<file path="src/rtl/param_rr_encoder.sv">
// ---------------------------------------------------------------------------------------------
// param_rr_encoder
//
// N-to-log2(N) encoder with a registered output and a valid/ready handshake toward a single
// downstream consumer. Two arbitration modes are available:
//   mode = 0 : fixed priority. The lowest set index of req wins.
//   mode = 1 : round-robin. The scan starts at rr_ptr and wraps circularly at N.
// A multi-hot request is legal. It still produces a grant, and err is raised alongside that
// result so the consumer can tell the request was ambiguous.
//
// Ports
//   clk    in   1  rising-edge clock
//   rst_n  in   1  asynchronous active-low reset
//   en     in   1  enable for new loads; a held result still drains when en=0
//   mode   in   1  0 = fixed priority, 1 = round-robin
//   req    in   N  request vector, sampled on clk
//   ready  in   1  consumer accepts y/err when valid & ready
//   y      out  W  encoded index of the granted request
//   valid  out  1  y and err hold a result
//   err    out  1  more than one req bit was set when y was loaded
//
// All outputs come straight from flops. req, mode, en and ready only affect next state.
// ---------------------------------------------------------------------------------------------
module param_rr_encoder #(
    parameter int unsigned N = 8
) (
    input  logic                 clk,
    input  logic                 rst_n,
    input  logic                 en,
    input  logic                 mode,
    input  logic [N-1:0]         req,
    input  logic                 ready,
    output logic [$clog2(N)-1:0] y,
    output logic                 valid,
    output logic                 err
);

    localparam int unsigned W = $clog2(N);

    // Highest legal index, used for the round-robin wrap (N need not be a power of two).
    localparam logic [W-1:0] LastIdx = W'(N - 1);

    logic [W-1:0] y_q, y_d;
    logic         valid_q, valid_d;
    logic         err_q, err_d;
    logic [W-1:0] rr_ptr_q, rr_ptr_d;

    logic         out_free;
    logic         do_load;
    logic         req_multi;
    logic [W-1:0] sel_fixed;
    logic [W-1:0] sel_rr;
    logic [W-1:0] sel;

    // The output register can take a new result when it is empty or is being drained now.
    assign out_free = !valid_q || ready;
    assign do_load  = out_free && en && (req != '0);

    // Clearing the lowest set bit leaves something only if two or more bits were set.
    assign req_multi = (req & (req - N'(1))) != '0;

    // Fixed priority: scan from the top down so the lowest set index is the last one assigned.
    always_comb begin
        sel_fixed = '0;
        for (int i = N - 1; i >= 0; i--) begin
            if (req[i]) begin
                sel_fixed = W'(i);
            end
        end
    end

    // Round-robin: the k-th candidate is (rr_ptr + k) mod N. Scan k from the top down so the
    // smallest offset with a set bit wins. rr_ptr < N and k < N, so one subtraction reduces
    // the sum modulo N.
    always_comb begin
        int unsigned idx;
        sel_rr = '0;
        idx    = 0;
        for (int k = N - 1; k >= 0; k--) begin
            idx = int'(rr_ptr_q) + k;
            if (idx >= N) begin
                idx = idx - N;
            end
            if (req[idx]) begin
                sel_rr = W'(idx);
            end
        end
    end

    assign sel = mode ? sel_rr : sel_fixed;

    always_comb begin
        y_d      = y_q;
        valid_d  = valid_q;
        err_d    = err_q;
        rr_ptr_d = rr_ptr_q;

        if (do_load) begin
            y_d     = sel;
            valid_d = 1'b1;
            err_d   = req_multi;
            // Only round-robin grants move the pointer; fixed-priority grants leave it alone.
            if (mode) begin
                rr_ptr_d = (sel == LastIdx) ? '0 : sel + W'(1);
            end
        end else if (out_free) begin
            // Nothing to load. Drop valid but keep the last y/err for observability.
            valid_d = 1'b0;
        end
    end

    always_ff @(posedge clk or negedge rst_n) begin
        if (!rst_n) begin
            y_q      <= '0;
            valid_q  <= 1'b0;
            err_q    <= 1'b0;
            rr_ptr_q <= '0;
        end else begin
            y_q      <= y_d;
            valid_q  <= valid_d;
            err_q    <= err_d;
            rr_ptr_q <= rr_ptr_d;
        end
    end

    assign y     = y_q;
    assign valid = valid_q;
    assign err   = err_q;

endmodule

</file>
<file path="config.mk">
export PLATFORM = ihp-sg13g2
export DESIGN_NAME = param_rr_encoder
export DESIGN_NICKNAME = d
export VERILOG_FILES = /design/src/rtl/param_rr_encoder.sv
export SDC_FILE = /design/constraint.sdc
export NUM_CORES = 1
export LEC_CHECK = 0
export BUFFER_PORTS_ARGS = -buffer_cell sg13g2_buf_2
export CELL_PAD_IN_SITES_DETAIL_PLACEMENT = 1
export CELL_PAD_IN_SITES_GLOBAL_PLACEMENT = 1
export CORE_MARGIN = 20
export CORE_UTILIZATION = 40
export DETAILED_ROUTE_END_ITERATION = 8
export HOLD_SLACK_MARGIN = 0.08
export PLACE_DENSITY_LB_ADDON = 0.15
export SETUP_SLACK_MARGIN = 0.15
export SLEW_MARGIN = 20
export SYNTH_ARGS = -nofsm -noshare
export SYNTH_HDL_FRONTEND = slang
export SYNTH_SLANG_ARGS = --single-unit
</file>
<file path="constraint.sdc">
create_clock -name clk -period 2.17 [get_ports clk]
set_input_delay 0.217 -clock clk [delete_from_list [all_inputs] [get_ports clk]]
set_output_delay 0.217 -clock clk [all_outputs]
set_load 0.03 [all_outputs]
</file>
==> results of run 1 <==
[power by group through the flow]
stage,registers [µW],clock network (µW),logic (µW)
final,301,83.3,982
after global placement,302,0,923
after detailed placement,303,0,955
after global routing,308,90.2,1060
after CTS,302,84.8,958
after floorplan,296,0,826
[area by class of cell]
class | instances | area (µm²)
clock buffers | 3 | 43.55
inverters | 14 | 79.83
fillers | 507 | 3611
repair buffers | 45 | 373.8
flip-flops and latches | 8 | 391.9
multi-input cells | 168 | 2054
[state kept, by name (all words and copies together), names as in the netlist]
| register | count |
|---|---|
| err | 1 |
| rr_ptr_q | 3 |
| valid | 1 |
| y | 3 |
[critical path: stages, from the launching register on]
cell,delay (ns)
dfrbpq_1,0.29
buf_2,0.19
buf_1,0.19
inv_2,0.10
a21o_1,0.13
o21ai_1,0.10
buf_2,0.12
nor2b_1,0.12
or2_1,0.11
a21oi_1,0.13
or4_1,0.19
nand3_1,0.04
[cell usage after synthesis, drive strengths merged]
cell,number
inv,14
nor4,1
nand4,2
a21oi,16
nand3b,3
and4,1
nand2b,14
a21o,11
o21ai,25
or2,3
nor2b,8
and3,1
or4,1
and2,3
a22oi,5
a221oi,6
nand3,6
xor2,1
dfrbpq,8
or3,1
buf,18
mux2,18
nand2,11
nor2,14
mux4,10
nor3,7
[cell families after synthesis]
kind of cell,share of synthesized area
xor+xnor,0.005257
simple gates,0.2457
mux,0.2563
flops,0.1419
buf+inv,0.1143
compound gates,0.2365
[layout by cell type, fill, tap and decap left out, types with 5 or more instances in the layout]
cell type	Yosys	routed
a22oi_1	5	5
a221oi_1	6	6
nor2b_1	8	8
mux4_1	10	10
nor2_1	14	14
buf_2	7	26
dfrbpq_1	8	8
a21o_1	11	11
a21oi_1	16	16
mux2_1	18	18
buf_1	8	19
nand3_1	6	6
inv_1	12	12
nand2_1	11	11
o21ai_1	25	25
nand2b_1	14	14
nor3_1	7	7
[stage by stage]
| stage | hold WS (ns) | utilization |
|---|---|---|
| 2_1_floorplan | 0.3140 | - |
| 3_3_place_gp | 0.2913 | 0.4391 |
| 6_report | 0.2419 | 0.4491 |
| 5_1_grt | 0.2509 | 0.4491 |
| 3_5_place_dp | 0.3012 | 0.4391 |
| 4_1_cts | 0.2454 | 0.4457 |
[how the worst min path moves through the flow]
stage / from / to / depth (start not counted)
final: en / valid / 3
after detailed placement: y[0] / y[0] / 2
after global routing: en / valid / 3
after global placement: valid / valid / 2
after CTS: en / valid / 3
after floorplan: rst_n / err / 0
[routing by layer]
layer	track usage	share of wire	wire, µm
Metal3	0.08076	0.38	2555
Metal2	0.1654	0.59	3948
Metal5	0	0	0
Metal4	0.001230	0.021	142
[what timing repair did]
action / in CTS / in global routing
setup buffers: 0 / 2
hold buffers: 0 / 0
resized for setup: 0 / 2
endpoints found under the setup margin: 0 / 4
==> flow_summary.yaml, run 1 <==
outcome:
  outcome: "completed"
synthesis:
  syn_nets: 221
  yosysTopAreaCellShare: 0.1419
  postSynthCellCount: 208
  synth_top_cell_by_area: "dfrbpq_1"
  synth_area_per_cell_um2: 13.28
  synthesis.area_mm2: 0.002762
  synth_warnings: 1
  ys_ff_latch: 8
  synth_area_leaders: "dfrbpq_1 14%, mux4_1 14%, mux2_1 12%, o21ai_1 8.2%, a21oi_1 5.3%"
  ys_seq_area_frac: 0.1419
  synth_cell_types: 30
timing:
  setup_ws_ns: 0.3313
  setup_viol_count_final: 0
  fin_crit_ns: 1.839
  final_hold_viol_count: 0
  fin_crit_sh: 0.8473
  max_slew_margin: 0.8824
  rsz0062_at_grt: "no"
  fin_skew_ns: 0.0004534
  maxSlewViolCount: 0
  fin_setup_tns_ns: 0
  worst_pin_slew_ns: 0.2949
  max_freq_mhz: 543.9
  drv_fanout: 0
global_route:
  grt_max_degree: 9
  antenna_found_initial: 0
  grt.total_usage: 0.05906
  grt_overflow: 0
  grt_pass1_vias: 1698
  grt_pass1_wl_mm: 10.73
clock_network:
  cts_made_buffers: 3
  cts_tree: "built"
  clock_path_buffers: 2
  clockRootBuffer: "buf_4"
  clk_pin_slew_ns: 0.04
  clock_sinks: 8
  h-tree-depth: 1
  clk_latency_ns: 0.16
final_layout:
  post_layout_nonfiller_instances: 238
  antenna_cells: 0
  area_growth_pct: 6.570
  drive_gt1_frac: 0.1303
  final_area_mm2: 0.002943
  nets: 253
routing:
  avgViaCountPerCell: 6.836
  vias: 1627
  dr.first_iter.drc_count: 65
  ant_nets: 0
  firstDrtPassIters: 4
  route.detailed.drc: 0
  wl_mm: 6.646
  avgRoutedWirePerCell_um: 27.92
floorplanning:
  core_area_mm2: 0.006554
  die_area_mm2: 0.01515
  io_pins: 18
  die_w_um: 123.1
  tapCellCount: 0
  initial_core_util: 0.4214
  num_rows: 21
  die_h_um: 123.1
setup_path:
  arrival_ns: 1.88
  crit_type: "flip-flop to flip-flop"
  reg2reg_depth: 11
  setup.worst_path.end: "rr_ptr_q[1]"
  ff2ff_setup_slack_ns: 0.33
  crit_required_ns: 2.21
  rr_endpoint: "rr_ptr_q[1]"
  cp-end-kind: "flip-flop"
  critPathLaunch: "rr_ptr_q[2]"
  cp_max_fo: 8
  r2r-start: "rr_ptr_q[2]"
  start_kind: "flip-flop"
power:
  total_power_uw: 1367
  vdd_drop_max_uv: 2927
  p_comb_frac: 0.719
  sw_frac_of_total: 0.4160
  p_leak_uw: 0.2123
  p_seq_frac: 0.220
  p_clk_frac: 0.061
  internal_power_uw: 798.0
  power_density_mw_per_mm2: 464.4
  switchingPower_uw: 568.6
placement:
  pre_cts_ws_ns: 0.2127
  place_congestion: 0.4806
  dpl.cell_count: 233
  place_area_mm2: 0.002878
  dp_hpwl_mm: 5.370
  io_buffers: 17
hold_path:
  holdCritPathClass: "input port to flip-flop"
job:
  cap_viol_max_count: 0
No activity file was read; power rests on OpenSTA's default activity.
==> run 2: changes to the inputs <==
clock period = 1.7 ns   (was 2.17 ns; I/O delays follow)
==> flow_summary.yaml, run 2 (synthesized netlist as in run 1, its figures left out) <==
outcome:
  outcome: "completed"
routing:
  dr.first_iter.drc_count: 109
  firstDrtPassIters: 4
  vias: 1708
  ant_nets: 0
  wl_mm: 7.078
  metal4_wirelength_um: 194
  route.detailed.drc: 0
  avgRoutedWirePerCell_um: 27.54
  wl_metal2_mm: 4.222
  metal3_length_mm: 2.661
  avgViaCountPerCell: 6.646
final_layout:
  antenna_cells: 0
  drive_gt1_frac: 0.1790
  multi_input_area_mm2: 0.002079
  final_area_mm2: 0.003181
  nets: 272
  post_layout_nonfiller_instances: 257
  fillers: 510
  area_growth_pct: 15.18
  mostFrequentLayoutCells: "32 x buf_1, 28 x buf_2, 25 x o21ai_1"
  layout_commonest_cell: "buf_1"
  regArea_um2: 397.4
timing:
  setup_viol_count_final: 0
  max_freq_mhz: 616.1
  holdWs_ns: 0.1912
  rsz0062_at_grt: "yes"
  fin_skew_ns: 0.004450
  fin_crit_ns: 1.623
  worst_pin_slew_ns: 0.2214
  setup_ws_ns: 0.07686
  maxSlewViolCount: 0
  fin_crit_sh: 0.9548
  max_slew_margin: 0.9117
  final_hold_viol_count: 0
  drv_fanout: 0
clock_network:
  clock_path_buffers: 2
  h-tree-depth: 1
  clk_pin_slew_ns: 0.04
  cts_made_buffers: 3
  cts_tree: "built"
  clock_sinks: 8
  hold_buffers: 0
  clockRootBuffer: "buf_4"
  clk_latency_ns: 0.16
global_route:
  grt_max_degree: 9
  grt_overflow: 0
  grt_pass1_vias: 1813
  grt_pass1_wl_mm: 11.17
  antenna_found_initial: 0
  grt.total_usage: 0.06211
floorplanning:
  die_area_mm2: 0.01515
  tapCellCount: 0
  core_area_mm2: 0.006554
  die_w_um: 123.1
  io_pins: 18
  initial_core_util: 0.4214
  die_h_um: 123.1
  num_rows: 21
setup_path:
  r2r-start: "rr_ptr_q[1]"
  ff2ff_setup_slack_ns: 0.08
  worst_path_max_delay_cell: "mux2_1"
  crit_type: "flip-flop to flip-flop"
  cpPeakStageDelay_ns: 0.21
  rr_endpoint: "rr_ptr_q[1]"
  start_kind: "flip-flop"
  crit_required_ns: 1.74
  arrival_ns: 1.67
  reg2reg_depth: 10
  crit_chain: "buf_8 > buf_1 > mux2_1 > o21ai_1 > a21oi_1 > a221oi_1 > a21o_1 > a21oi_2 > or4_1 > nand3_1"
  cp_max_fo: 8
  cp-end-kind: "flip-flop"
  critPathLaunch: "rr_ptr_q[1]"
placement:
  pre_cts_ws_ns: -0.006028
  dpl.cell_count: 242
  place_area_mm2: 0.002987
  dp_hpwl_mm: 5.593
  io_buffers: 17
  place_congestion: 0.4778
job:
  cap_viol_max_count: 0
power:
  power_density_mw_per_mm2: 613.7
  total_power_uw: 1952
  vdd_drop_max_uv: 3184
  p_leak_uw: 0.1968
hold_path:
  holdCritPathClass: "input port to flip-flop"
  hold_path.startpoint: "en"
  holdPathStages: 3
  min_to: "valid"
run 2: changes by cell type in the layout (fill, tap and decap cells not counted), sizes merged:
cell  previous run  this run
buf             48        67
run 2: stage by stage:
step                      setup TNS [ns]    util
final                                  0  0.4853
after global routing            -0.05552  0.4853
after CTS                              0  0.4754
after detailed placement       -0.006028  0.4557
after global placement                 0  0.4557
after floorplan                        0       -
run 2: routing by layer:
layer	part of all wire	track usage
Metal2	0.60	0.1731
Metal3	0.38	0.08583
Metal4	0.027	0.0009225
Metal5	0	0
run 2: area by class of cell:
class | count | share of cell area
Inverter | 14 | 0.02510
Timing Repair Buffer | 64 | 0.1825
Multi-Input combinational cell | 168 | 0.6537
Clock buffer | 3 | 0.01369
Sequential cell | 8 | 0.1249
run 2: how the worst max path moves through the flow:
stage	endpoint	slack (ns)	cells past startpoint
after global routing	rr_ptr_q[1]	-0.03	11
after detailed placement	rr_ptr_q[2]	-0.006	11
after CTS	rr_ptr_q[2]	0.13	11
after floorplan	rr_ptr_q[1]	0.21	9
final	rr_ptr_q[1]	0.08	10
after global placement	rr_ptr_q[1]	0.04	10
run 2: where the power goes:
| part | switching [µW] | internal (µW) | total [µW] |
|---|---|---|---|
| logic | 720 | 759 | 1480 |
| clock network | 40.6 | 64.4 | 105 |
| registers | 32.7 | 335 | 368 |
run 2: critical path: cells and delay by family (launching register included):
| kind | cells | cell delay, ns |
|---|---|---|
| AO/OA/AOI/OAI | 5 | 0.64 |
| AND/OR/NAND/NOR | 2 | 0.24 |
| multiplexers | 1 | 0.21 |
| flip-flops | 1 | 0.20 |
| buffers and inverters | 2 | 0.20 |
run 2: timing repair:
action                                  4_1_cts  5_1_grt
pin swaps                                     8       12
endpoints found under the setup margin        5        6
resized for setup                            11        7
setup buffers                                 6        6
==> run 3: changes to the inputs <==
CELL_PAD_IN_SITES_DETAIL_PLACEMENT = 0   (was 1)
CELL_PAD_IN_SITES_GLOBAL_PLACEMENT = 2   (was 1)
CORE_UTILIZATION = 39   (was 40)
==> flow_summary.yaml, run 3 (synthesized netlist as in run 1, its figures left out) <==
outcome:
  outcome: "completed"
power:
  vdd_drop_max_uv: 4697
  power_density_mw_per_mm2: 602.6
  p_leak_uw: 0.2230
global_route:
  grt_max_degree: 9
  grt_pass1_vias: 1707
  grt_overflow: 0
  antenna_found_initial: 0
  grt_pass1_wl_mm: 10.44
  grt.total_usage: 0.05689
timing:
  rsz0062_at_grt: "yes"
  holdWs_ns: 0.1922
  max_freq_mhz: 591.7
  setup_viol_count_final: 0
  fin_crit_ns: 1.690
  maxSlewViolCount: 0
  final_hold_viol_count: 0
  drv_fanout: 0
  fin_skew_ns: 0.005146
  max_slew_margin: 0.8962
  worst_pin_slew_ns: 0.2603
  fin_crit_sh: 0.9941
routing:
  ant_nets: 0
  firstDrtPassIters: 4
  wl_mm: 6.421
  vias: 1695
  avgRoutedWirePerCell_um: 23.96
  route.detailed.drc: 0
  avgViaCountPerCell: 6.325
  dr.first_iter.drc_count: 78
floorplanning:
  initial_core_util: 0.4165
  tapCellCount: 0
  core_area_mm2: 0.006630
  io_pins: 18
  die_w_um: 124.1
  num_rows: 21
  die_area_mm2: 0.01541
  die_h_um: 124.1
setup_path:
  cp_num_buf_inv: 0
  arrival_ns: 1.73
  ff2ff_setup_slack_ns: 0.01
  crit_chain: "mux4_1 > a22oi_1 > o21ai_1 > a21o_1 > a221oi_1 > o21ai_1 > or4_1 > nand3_1"
  cp-end-kind: "flip-flop"
  cpPeakStageDelay_ns: 0.29
  rr_endpoint: "rr_ptr_q[1]"
  worst_path_max_delay_cell: "mux4_1"
  cp.depth: 8
  crit_required_ns: 1.74
  crit_type: "flip-flop to flip-flop"
  crit_family: "compound AO/OA/AOI/OAI gates"
  start_kind: "flip-flop"
  r2r-start: "rr_ptr_q[1]"
  setup.worst_path.end: "rr_ptr_q[1]"
  cp_max_fo: 7
  reg2reg_depth: 8
  crit_top_cell: "o21ai_1"
  critPathLaunch: "rr_ptr_q[1]"
job:
  cap_viol_max_count: 0
final_layout:
  regArea_um2: 395.5
  mostFrequentLayoutCells: "44 x buf_1, 26 x buf_2, 25 x o21ai_1"
  multi_input_area_mm2: 0.002083
  area_growth_pct: 18.00
  final_area_mm2: 0.003259
  drive_gt1_frac: 0.1642
  nets: 283
  antenna_cells: 0
  layout_commonest_cell: "buf_1"
  fillers: 432
clock_network:
  clk_latency_ns: 0.16
  cts_made_buffers: 3
  clk_pin_slew_ns: 0.04
  clockRootBuffer: "buf_4"
  clock_sinks: 8
  h-tree-depth: 1
  hold_buffers: 0
  clock_path_buffers: 2
  cts_tree: "built"
placement:
  place_area_mm2: 0.003083
  dp_hpwl_mm: 5.117
  place_congestion: 0.4886
  io_buffers: 17
hold_path:
  holdCritPathClass: "input port to flip-flop"
## run 3: worst min path at each step
stage,to,from,slack [ns],cells after the start
final,valid,en,0.19,3
after global placement,y[0],y[0],0.29,2
after floorplan,err,rst_n,0.27,0
after CTS,valid,en,0.19,3
after detailed placement,y[0],y[0],0.30,2
after global routing,valid,en,0.20,3
## run 3: cell type report
type,instances,area share
Multi-Input combinational cell,168,0.6392
Sequential cell,8,0.1214
Timing Repair Buffer,75,0.2010
Inverter,14,0.02506
Clock buffer,3,0.01336
## run 3: routing by layer
| metal | vias to the layer above | GRT usage | wire length, µm |
|---|---|---|---|
| Metal4 | 0 | 0 | 131 |
| Metal3 | 30 | 0.08705 | 2781 |
| Metal1 | 892 | - | - |
| Metal2 | 773 | 0.1482 | 3508 |
| Metal5 | - | 0 | 0 |
## run 3: stage by stage
stage	util	setup TNS [ns]	cells	worst slack, ns	power [µW]
global route	0.4915	-0.3013	268	-0.09237	2103
finish	0.4915	0	268	0.01006	1964
floorplan	-	0	208	0.2132	1432
detailed placement	0.4650	-0.3676	257	-0.1053	1728
global placement	0.4650	-0.2064	257	-0.1030	1705
CTS	0.4880	0	267	0.05035	1936
## run 3: worst register-to-register path: stages, from the launching register on
cell      delay (ns)
dfrbpq_2        0.25
mux4_1          0.29
a22oi_1         0.10
o21ai_1         0.13
a21o_1          0.14
a221oi_1        0.17
o21ai_1         0.21
or4_1           0.24
nand3_1         0.04
## run 3: power by group
part | total, µW | switching, µW | internal (µW)
clock network | 107 | 42.0 | 64.5
registers | 380 | 46.4 | 334
logic | 1480 | 691 | 786
## run 3: repair_timing
item,4_1_cts,5_1_grt
pin swaps,10,1
endpoints found under the setup margin,6,6
setup buffers,7,1
resized for setup,12,4
